### config.mk
export PLATFORM = ihp-sg13g2
export DESIGN_NAME = hazard_flush_ctrl_flat
export DESIGN_NICKNAME = d
export VERILOG_FILES = /design/src/rtl/hazard_flush_ctrl_if.sv /design/src/rtl/hazard_flush_ctrl.sv /design/src/flat_wrapper.sv
export SDC_FILE = /design/constraint.sdc
export NUM_CORES = 1
export LEC_CHECK = 0
export BUFFER_PORTS_ARGS = -buffer_cell sg13g2_buf_2
export CORE_ASPECT_RATIO = 0.8
export CORE_UTILIZATION = 45
export DETAILED_ROUTE_END_ITERATION = 10
export GPL_TIMING_DRIVEN = 0
export PLACE_DENSITY = 0.69
export SLEW_MARGIN = 10
export SYNTH_ARGS = -nofsm -noshare
export SYNTH_HDL_FRONTEND = slang
export SYNTH_SLANG_ARGS = --single-unit
### constraint.sdc
create_clock -name clk -period 3.3 [get_ports clk]
set_clock_uncertainty 0.2 [all_clocks]
set_input_delay 0.495 -clock clk [delete_from_list [all_inputs] [get_ports clk]]
set_output_delay 0.495 -clock clk [all_outputs]
set_load 0.005 [all_outputs]
### src/rtl/hazard_flush_ctrl_if.sv
// rtl/hazard_flush_ctrl_if.sv - ID/EX hazard fields in, flush/hold/redirect controls out
interface hazard_flush_ctrl_if;
  logic [4:0] if_id_rs1_i;
  logic [4:0] if_id_rs2_i;
  logic       id_uses_rs1_i;
  logic       id_uses_rs2_i;
  logic       id_ex_MemRead_i;
  logic [4:0] id_ex_wr_i;
  logic       ex_branch_taken_i;
  logic [1:0] ex_jump_i;
  logic       ID_Flush;
  logic       IF_Flush;
  logic       IF_ID_Write;
  logic       PCWrite;
  logic       pc_sel;

  // controller side
  modport master (
    input  if_id_rs1_i, if_id_rs2_i, id_uses_rs1_i, id_uses_rs2_i,
    input  id_ex_MemRead_i, id_ex_wr_i, ex_branch_taken_i, ex_jump_i,
    output ID_Flush, IF_Flush, IF_ID_Write, PCWrite, pc_sel
  );

  // pipeline side
  modport slave (
    output if_id_rs1_i, if_id_rs2_i, id_uses_rs1_i, id_uses_rs2_i,
    output id_ex_MemRead_i, id_ex_wr_i, ex_branch_taken_i, ex_jump_i,
    input  ID_Flush, IF_Flush, IF_ID_Write, PCWrite, pc_sel
  );
endinterface

### src/rtl/hazard_flush_ctrl.sv
// rtl/hazard_flush_ctrl.sv - load-use stall and branch/jump flush sequencer with event counters
module hazard_flush_ctrl #(
  parameter int LOAD_STALL_CYCLES = 1,
  parameter int REDIRECT_BUBBLES  = 1,
  parameter int CNT_W             = 32
) (
  input  logic                 clk,
  input  logic                 rst_n,
  hazard_flush_ctrl_if.master  bus,
  input  logic                 cnt_clr_i,
  output logic [CNT_W-1:0]     stall_count,
  output logic [CNT_W-1:0]     flush_count
);

  typedef enum logic [1:0] {RUN, STALL, REDIR} state_t;

  // Remaining-cycle loads; the detect cycle and the final cycle are both counted.
  localparam logic [3:0] STALL_REM = (LOAD_STALL_CYCLES > 1) ? 4'(LOAD_STALL_CYCLES - 2) : 4'd0;
  localparam logic [3:0] REDIR_REM = (REDIRECT_BUBBLES > 1)  ? 4'(REDIRECT_BUBBLES - 2)  : 4'd0;

  state_t     state_q, state_d;
  logic [3:0] rem_q, rem_d;
  logic       load_use, redirect;
  logic       stall_inc, flush_inc;
  logic       id_flush, if_flush, if_id_write, pc_write, pc_sel_c;

  assign load_use = bus.id_ex_MemRead_i & (bus.id_ex_wr_i != 5'd0) &
                    ((bus.id_uses_rs1_i & (bus.if_id_rs1_i == bus.id_ex_wr_i)) |
                     (bus.id_uses_rs2_i & (bus.if_id_rs2_i == bus.id_ex_wr_i)));
  assign redirect = bus.ex_branch_taken_i | (bus.ex_jump_i != 2'b00);

  // State and remaining-cycle register, on the same edge as ID/EX.
  always_ff @(negedge clk or negedge rst_n) begin
    if (!rst_n) begin
      state_q <= RUN;
      rem_q   <= 4'd0;
    end else begin
      state_q <= state_d;
      rem_q   <= rem_d;
    end
  end

  // Next state and pipeline controls; a redirect always wins over a stall.
  always_comb begin
    state_d     = state_q;
    rem_d       = rem_q;
    stall_inc   = 1'b0;
    flush_inc   = 1'b0;
    id_flush    = 1'b0;
    if_flush    = 1'b0;
    if_id_write = 1'b1;
    pc_write    = 1'b1;
    pc_sel_c    = 1'b0;
    case (state_q)
      RUN, STALL: begin
        if (redirect) begin
          id_flush  = 1'b1;
          if_flush  = 1'b1;
          pc_sel_c  = 1'b1;
          flush_inc = 1'b1;
          if (REDIRECT_BUBBLES > 1) begin
            state_d = REDIR;
            rem_d   = REDIR_REM;
          end else begin
            state_d = RUN;
          end
        end else if (state_q == STALL || load_use) begin
          id_flush    = 1'b1;
          if_id_write = 1'b0;
          pc_write    = 1'b0;
          stall_inc   = 1'b1;
          if (state_q == RUN) begin
            if (LOAD_STALL_CYCLES > 1) begin
              state_d = STALL;
              rem_d   = STALL_REM;
            end
          end else if (rem_q == 4'd0) begin
            state_d = RUN;
          end else begin
            rem_d = rem_q - 4'd1;
          end
        end
      end
      REDIR: begin
        id_flush = 1'b1;
        if_flush = 1'b1;
        if (rem_q == 4'd0) state_d = RUN;
        else               rem_d   = rem_q - 4'd1;
      end
      default: state_d = RUN;
    endcase
  end

  // While reset is held the pipeline is frozen and the ID/EX and IF/ID registers are bubbled.
  assign bus.ID_Flush    = ~rst_n | id_flush;
  assign bus.IF_Flush    = ~rst_n | if_flush;
  assign bus.IF_ID_Write = rst_n & if_id_write;
  assign bus.PCWrite     = rst_n & pc_write;
  assign bus.pc_sel      = rst_n & pc_sel_c;

  // Saturating event counters; clear beats increment.
  always_ff @(negedge clk or negedge rst_n) begin
    if (!rst_n) begin
      stall_count <= '0;
      flush_count <= '0;
    end else if (cnt_clr_i) begin
      stall_count <= '0;
      flush_count <= '0;
    end else begin
      if (stall_inc && stall_count != {CNT_W{1'b1}}) stall_count <= stall_count + 1'b1;
      if (flush_inc && flush_count != {CNT_W{1'b1}}) flush_count <= flush_count + 1'b1;
    end
  end

endmodule

### src/flat_wrapper.sv
// flat-port wrapper written by rule: the top's interface ports become plain ports
module hazard_flush_ctrl_flat 
#(
  parameter int LOAD_STALL_CYCLES = 1,
  parameter int REDIRECT_BUBBLES  = 1,
  parameter int CNT_W             = 32
)
  (clk, rst_n, cnt_clr_i, stall_count, flush_count, bus_if_id_rs1_i, bus_if_id_rs2_i, bus_id_uses_rs1_i, bus_id_uses_rs2_i, bus_id_ex_MemRead_i, bus_id_ex_wr_i, bus_ex_branch_taken_i, bus_ex_jump_i, bus_ID_Flush, bus_IF_Flush, bus_IF_ID_Write, bus_PCWrite, bus_pc_sel);
  hazard_flush_ctrl_if bus_i ();
  input  logic clk;
  input  logic rst_n;
  input  logic cnt_clr_i;
  output logic [CNT_W-1:0] stall_count;
  output logic [CNT_W-1:0] flush_count;
  input wire logic [$bits(bus_i.if_id_rs1_i)-1:0] bus_if_id_rs1_i;
  input wire logic [$bits(bus_i.if_id_rs2_i)-1:0] bus_if_id_rs2_i;
  input wire logic [$bits(bus_i.id_uses_rs1_i)-1:0] bus_id_uses_rs1_i;
  input wire logic [$bits(bus_i.id_uses_rs2_i)-1:0] bus_id_uses_rs2_i;
  input wire logic [$bits(bus_i.id_ex_MemRead_i)-1:0] bus_id_ex_MemRead_i;
  input wire logic [$bits(bus_i.id_ex_wr_i)-1:0] bus_id_ex_wr_i;
  input wire logic [$bits(bus_i.ex_branch_taken_i)-1:0] bus_ex_branch_taken_i;
  input wire logic [$bits(bus_i.ex_jump_i)-1:0] bus_ex_jump_i;
  output wire logic [$bits(bus_i.ID_Flush)-1:0] bus_ID_Flush;
  output wire logic [$bits(bus_i.IF_Flush)-1:0] bus_IF_Flush;
  output wire logic [$bits(bus_i.IF_ID_Write)-1:0] bus_IF_ID_Write;
  output wire logic [$bits(bus_i.PCWrite)-1:0] bus_PCWrite;
  output wire logic [$bits(bus_i.pc_sel)-1:0] bus_pc_sel;
  assign bus_i.if_id_rs1_i = bus_if_id_rs1_i;
  assign bus_i.if_id_rs2_i = bus_if_id_rs2_i;
  assign bus_i.id_uses_rs1_i = bus_id_uses_rs1_i;
  assign bus_i.id_uses_rs2_i = bus_id_uses_rs2_i;
  assign bus_i.id_ex_MemRead_i = bus_id_ex_MemRead_i;
  assign bus_i.id_ex_wr_i = bus_id_ex_wr_i;
  assign bus_i.ex_branch_taken_i = bus_ex_branch_taken_i;
  assign bus_i.ex_jump_i = bus_ex_jump_i;
  assign bus_ID_Flush = bus_i.ID_Flush;
  assign bus_IF_Flush = bus_i.IF_Flush;
  assign bus_IF_ID_Write = bus_i.IF_ID_Write;
  assign bus_PCWrite = bus_i.PCWrite;
  assign bus_pc_sel = bus_i.pc_sel;
  hazard_flush_ctrl #(.LOAD_STALL_CYCLES(LOAD_STALL_CYCLES), .REDIRECT_BUBBLES(REDIRECT_BUBBLES), .CNT_W(CNT_W)) u_core (.clk(clk), .rst_n(rst_n), .bus(bus_i), .cnt_clr_i(cnt_clr_i), .stall_count(stall_count), .flush_count(flush_count));
endmodule
* Yosys cells after proc, flatten, opt, wreduce, memory -nomap -nowiden
Cells that the tools add are included.
Storage, ports and cells: register bits 70, output and inout port bits 69, word-level logic and storage cells 67, input bits 24
Operators by class: add/sub/neg operators 3, bitwise gates (word level) 11, reductions and logical operators 13, mux-type cells 25, equal/unequal tests 11
Operator list (count):
- $mux 32 | 4
- $add 32x1->32 const B | 2
- $ne 32x32->1 const B | 2
- $mux 4 | 4
- $eq 5x5->1 | 2
- $mux 1 | 9
- $mux 2 | 4
- $pmux 4 s2 | 1
- $reduce_bool 2->1 | 4
- $and 1x1->1 | 6
- $reduce_bool 5->1 | 1
- $logic_not 4->1 | 1
- $ne 2x2->1 const B | 2
- $or 1x1->1 | 4
- $pmux 1 s2 | 2
- $pmux 2 s2 | 1
- $reduce_and 4->1 | 1
- $sub 4x1->4 const B | 1
- $ne 3x1->1 const B | 1
- $ne 3x2->1 const B | 1
- $eq 2x1->1 const B | 1
- $eq 2x2->1 const B | 1
- $logic_and 1x1->1 | 2
- $logic_not 2->1 | 1
- 5 further kinds | 5

* Longest topological paths before layout
Gate-level depths: netlist of run 1.
depth in word-level cells 11, depth in mapped cells 9

==> summary.md, run 1 <==
| Metric | Value |
|---|---|
| Status | complete, but fails checks |
| Failing checks | fanout limit, setup timing |
| Total chip power | 2.47 mW |
| First-pass GRT wire length | 26500 um |
| Die Y | 149 um |
| Commonest non-fill, non-tap cell in the layout | inv_1 |
| Final Max Slew Viols | 0 |
| Gate count of the mapped netlist | 446 |
| Crit path buffers/inverters | 5 |
| Number of port buffers | 91 |
| CP Class | input pin to flip-flop |
| Static leakage | 396 nW |
| Slew HR | 86.9% |
| Metal3 usage | 14.4% |
| CP cell instances | buf_16 > xor2_1 > nor4_2 > a221oi_1 > buf_2 > buf_8 > or3_2 > buf_8 > buf_16 > nor3_2 > mux2_1 |
| Worst-Skew Late Latency | 0.32 ns |
| # Taps | 0 |
| Pre-Repair DR Iteration Count | 4 |
| Nets | 704 |
| Layout cell share with drive strength beyond 1 | 25.4% |
| GR Overflow Total | 0 |
| Worst Hold Depth | 2 |
| Post-route setup slack | -0.195 ns |
| Root buf cell | buf_8 |
| Register-to-Register Path Depth | 9 |
| Post-synthesis cell area | 7280 um2 |
| TritonCTS buffer count | 17 |
| Commonest cells after routing, fill and taps aside | inv_1, buf_2, dfrbpq_1, nor2_1, buf_1 |
| H-tree depth | 4 |
| I/O pins | 93 |
| GPL Wtd Cong | 0.566 |
| Crit end category | flip-flop |
| Wire per inst | 24.3 um |
| Clock Sinks | 70 |
| Metal2 usage in global routing | 21.7% |
| Req. time, crit path | 1.64 ns |
| Hold_sp | u_core.rem_q[3] |
| Metal4 usage | 0.0866% |
| Slowest stage delay, CP | 0.20 ns |
| Final cell count without fillers | 688 |
| Net Count, Synth | 470 |
| Worst EP arrival | 1.83 ns |
| Most used routing layer | Metal2 |
| Seq cells post-synth | 70 |
| Die Area | 26400 um2 |
| Row Count | 29 |
| Largest net degree at the start of global routing | 17 |
| Library cells used by synthesis | 35 |
| Vias in the first global route | 4130 |
| Via count | 3886 |
| Initial antenna violation count | 0 |
| Vias per cell | 5.65 |
| Critical path depth in cells | 11 |
| RSZ-0062 raised after global routing | true |
| Synth Flop Type | dfrbpq_1 |
| Peak supply drop | 2.55 mV |
| Crit path max-delay cell type | or3_2 |
| Final setup violation count | 25 |
| Pins over their fanout limit | 1 |
| Crit-path max FO | 8 |
| Hold_buf cts | 0 |
| Slew @ Worst Pin | 0.330 ns |
| CTS clk-pin slew, worst paths | 0.02 ns |
| Worst r2r src | u_core.stall_count[0] |
| HPWL Detailed | 12100 um |
| Power per cell area | 242 nW/um2 |
| Number of diodes | 0 |
| Yosys warns | 1 |
| WL final | 16700 um |
| Final Hold Fails | 0 |
| CP delay by family, top | simple AND/OR/NAND/NOR gates |
| Crit. Startpoint | bus_if_id_rs2_i[2] |
| Seq/Total Area, Yosys | 47.1% |
| Cell Count Post-Placement | 563 |
| Syn Area/Cell | 16.3 um2 |
| Initial drt markers | 211 |
| Layout area overhead | 40.3% |
| Total core area | 15500 um2 |
| Post-route ant nets | 0 |
| CTS tree | built |
| Worst Setup Start Kind | input pin |
| Initial core utilization | 46.9% |
| Total track usage | 8.85% |
| CTS max path bufs | 2 |
| Die width | 177 um |
| DR DRC count | 0 |
| Max-cap violation count | 0 |
| Hold crit path type | flip-flop to flip-flop |
[stage by stage]
| stage | hold slack [ns] | worst slack [ns] | utilization [%] | cell area [um2] | setup TNS, ns |
|---|---|---|---|---|---|
| detailed placement | 0.0654 | -0.611 | 53.6 | 8320 | -20.58 |
| global placement | 0.0601 | -0.430 | 52.4 | 8130 | -25.39 |
| global route | 0.0860 | -0.269 | 65.8 | 10200 | -5.44 |
| floorplan | 0.0453 | -0.223 | - | 7300 | -2.97 |
| finish | 0.0707 | -0.195 | 65.8 | 10200 | -2.89 |
| CTS | 0.0733 | -0.255 | 64.0 | 9930 | -2.95 |
[timing repair]
action                     4_1_cts  5_1_grt
setup buffers                   29       19
pin swaps                       15       26
setup endpoints to repair       25       60
gates resized for setup         34       36
[synthesized netlist by cell type (all sizes together) (3+ instances only)]
cell     n  area, um2
and4     7        103
and2    10       90.7
xnor2   25        363
mux2    17        308
nor3    27        296
dfrbpq  70       3430
o21ai   13        118
inv     25        136
or2      3       29.0
nor4    21        272
nand2   28        210
a21oi   15        136
xor2    18        261
nand3   21        191
nor2    67        486
buf     24        238
nor2b   14        127
a21o     3       38.1
nand4   20        218
or3      8        107
[power by group]
part           internal (mW)  switching [mW]
sequential              1.15         0.00303
combinational         0.0415          0.0453
clock                  0.801           0.432
[area by class of cell]
| cell class | count | area, um2 |
|---|---|---|
| clock inverters | 80 | 435 |
| plain buffers | 20 | 214 |
| repair buffers | 150 | 1630 |
| clock buffers | 17 | 749 |
| flip-flops and latches | 70 | 3430 |
| fillers | 807 | 5310 |
| inverters | 24 | 138 |
| multi-input cells | 327 | 3620 |
[logic make-up (layout without fill, tap and decap cells)]
family                    count (synthesis)  in the layout  synth area share, %
AOI/OAI and AO/OA                        34             34                 4.56
xor gates and xnor gates                 43             43                 8.57
buffers and inverters                    49            291                 5.13
DFF                                      70             70                 47.1
muxes                                    17             17                 4.24
and+or+nand+nor                         233            233                 30.4
[flip-flops by register name, summed over array words and instances, names as in the netlist]
signal / flops
u_core.rem_q: 4
u_core.state_q: 2
u_core.flush_count: 32
u_core.stall_count: 32
[metal layers]
metal,part of all wire (%),routed length (um)
Metal3,45,7610
Metal4,2.8,475
Metal5,0,0
Metal2,52,8660
[worst register-to-register path, stage by stage, from the launching register on]
cell and delay [ns]:
dfrbpq_1 0.25, and4_1 0.19, buf_8 0.09, nand4_1 0.28, nor3_2 0.30, or3_2 0.19
buf_8 0.08, buf_16 0.07, nor3_2 0.03, mux2_1 0.13
[path summary, 6_finish.rpt]
| kind | end | slack (ns) |
|---|---|---|
| min in group asynchronous | u_core.flush_count[3] | 2.02 |
| setup / recovery | u_core.stall_count[9] | -0.19 |
| hold / removal | u_core.rem_q[3] | 0.07 |
| setup reg to reg | u_core.stall_count[12] | 1.38 |
| max in group asynchronous | u_core.stall_count[7] | 0.38 |
| hold reg to reg | u_core.rem_q[3] | 0.07 |
(Power assumes the default switching activity.)
==> run 2: changes to the inputs <==
--- a/config.mk
+++ b/config.mk
@@ -9,7 +9,6 @@
 export CORE_ASPECT_RATIO = 0.8
 export CORE_UTILIZATION = 45
 export DETAILED_ROUTE_END_ITERATION = 10
-export GPL_TIMING_DRIVEN = 0
 export PLACE_DENSITY = 0.69
 export SLEW_MARGIN = 10
 export SYNTH_ARGS = -nofsm -noshare
==> run 2 against run 1 <==
  * The run still ends with fanout limit, setup timing unresolved
  * Flip-flop and latch count did not move
  * Cell count rose by 1.6%
  * Combinational power fell by 0.5%
  * Global-route usage fell by 0.087 points
  * Register-to-register slack got worse by 0.52 ns
  * Cell area rose by 0.60%
  * Count of clock-buffer cells in the layout did not move
==> summary.md, run 2 (synthesis results as in run 1) <==
| Metric | Value |
|---|---|
| Die Area | 26400 um2 |
| Via count | 3913 |
| Total track usage | 8.77% |
| GR Overflow Total | 0 |
| Final Max Slew Viols | 0 |
| Initial core utilization | 46.9% |
| DR top layer | Metal4 |
| Slowest stage delay, CP | 0.19 ns |
| Pins over their fanout limit | 1 |
| Root buf cell | buf_8 |
| Crit path max-delay cell type | dfrbpq_2 |
| Pre-Repair DR Iteration Count | 4 |
| Commonest non-fill, non-tap cell in the layout | buf_2 |
| Final Hold Fails | 0 |
| Largest net degree at the start of global routing | 17 |
| DR DRC count | 0 |
| Largest regs | u_core.flush_count x32, u_core.stall_count x32, u_core.rem_q x4 |
| Slew @ Worst Pin | 0.839 ns |
| CP cell instances | buf_2 > inv_2 > a21o_1 > or2_1 > buf_8 > buf_8 > and2_1 > buf_2 |
| Worst EP arrival | 2.85 ns |
| Final core utilization | 66.2% |
| RSZ-0062 raised after global routing | true |
| Fin area | 10300 um2 |
| Worst Setup Start Kind | flip-flop |
| Number of diodes | 0 |
| Total chip power | 2.47 mW |
| CTS max path bufs | 2 |
| DP Area | 8480 um2 |
| # Taps | 0 |
| Hold_buf cts | 0 |
| Initial antenna violation count | 0 |
| GPL Wtd Cong | 0.564 |
| H-tree depth | 4 |
| Wire per inst | 24.3 um |
| Nets | 715 |
| Static leakage | 396 nW |
| CP Class | flip-flop to output port |
| I/O pins | 93 |
| HPWL Detailed | 12200 um |
| WL final | 17000 um |
| Clock Sinks | 70 |
| Commonest cells after routing, fill and taps aside | buf_2, inv_1, dfrbpq_1, nor2_1, buf_1 |
| TritonCTS buffer count | 17 |
| Layout area overhead | 41.1% |
| Hold Worst Slack | 0.0751 ns |
| Final setup violation count | 27 |
| Req. time, crit path | 2.60 ns |
| Power per cell area | 240 nW/um2 |
| Slew HR | 66.5% |
| Vias per cell | 5.60 |
| Setup TNS | -3.27 ns |
| Post-route ant nets | 0 |
| Routed length on Metal3 | 7450 um |
| Row Count | 29 |
| Final cell count without fillers | 699 |
| Failing checks | fanout limit, setup timing |
| Cell Count Post-Placement | 584 |
| Total core area | 15500 um2 |
| Layout cell share with drive strength beyond 1 | 26.8% |
| Crit end category | output port |
| Initial drt markers | 217 |
| Die width | 177 um |
| Hold crit path type | flip-flop to flip-flop |
| Max-cap violation count | 0 |
| Peak supply drop | 2.50 mV |
| Vias in the first global route | 4020 |
| First-pass GRT wire length | 26300 um |
| DR WL Metal4 | 276 um |
| Post-route setup slack | -0.248 ns |
| Worst slack, placed | -0.403 ns |
| Metal2 Routed Length | 9280 um |
| Worst-Skew Late Latency | 0.31 ns |
| Crit-path max FO | 2 |
| CTS tree | built |
| CTS clk-pin slew, worst paths | 0.03 ns |
| Die Y | 149 um |
| Status | complete, but fails checks |
| Number of port buffers | 92 |
run 2: cell count changes in the layout (fill, tap and decap cells not counted), sizes merged:
cell	change
buf	+11
run 2: path summary, 6_finish.rpt:
check | startpoint | to | slack (ns) | depth (start not counted)
worst max-delay path | u_core.state_q[0] | bus_PCWrite | -0.25 | 8
worst min-delay path | u_core.rem_q[3] | u_core.rem_q[3] | 0.08 | 2
worst max register to register | u_core.flush_count[23] | u_core.flush_count[5] | 0.86 | 6
worst min register to register | u_core.rem_q[3] | u_core.rem_q[3] | 0.08 | 2
max in group asynchronous | rst_n | u_core.flush_count[10] | 0.65 | 3
min in group asynchronous | rst_n | u_core.flush_count[29] | 1.99 | 2
run 2: critical path, delay by kind of cell (launching register included):
kind / cells / cell delay (ns)
compound gates: 1 / 0.12
buf+inv: 5 / 0.36
flops: 1 / 0.19
simple gates: 2 / 0.23
run 2: final cells by class:
cell class / instances / area, um2
Inverter: 24 / 132
Multi-Input combinational cell: 327 / 3690
Timing Repair Buffer: 181 / 1840
Clock buffer: 17 / 749
Clock inverter: 80 / 435
Fill cell: 772 / 5250
Sequential cell: 70 / 3430
run 2: repair_timing:
| action | 4_1_cts | 5_1_grt |
|---|---|---|
| gates cloned | 0 | 0 |
| gates resized for setup | 32 | 33 |
| pin swaps | 6 | 26 |
| endpoints found under the setup margin | 17 | 41 |
| setup buffers | 12 | 15 |
run 2: power by group:
| part | total, mW | switching, mW | internal [mW] |
|---|---|---|---|
| combinational | 0.0865 | 0.0443 | 0.0420 |
| sequential | 1.15 | 0.00294 | 1.15 |
| clock | 1.23 | 0.428 | 0.801 |
run 2: layer usage:
| metal | vias to the layer above | global-route usage (%) |
|---|---|---|
| Metal1 | 2098 | - |
| Metal2 | 1741 | 22.4 |
| Metal3 | 74 | 13.6 |
| Metal4 | 0 | 0 |
| Metal5 | - | 0 |
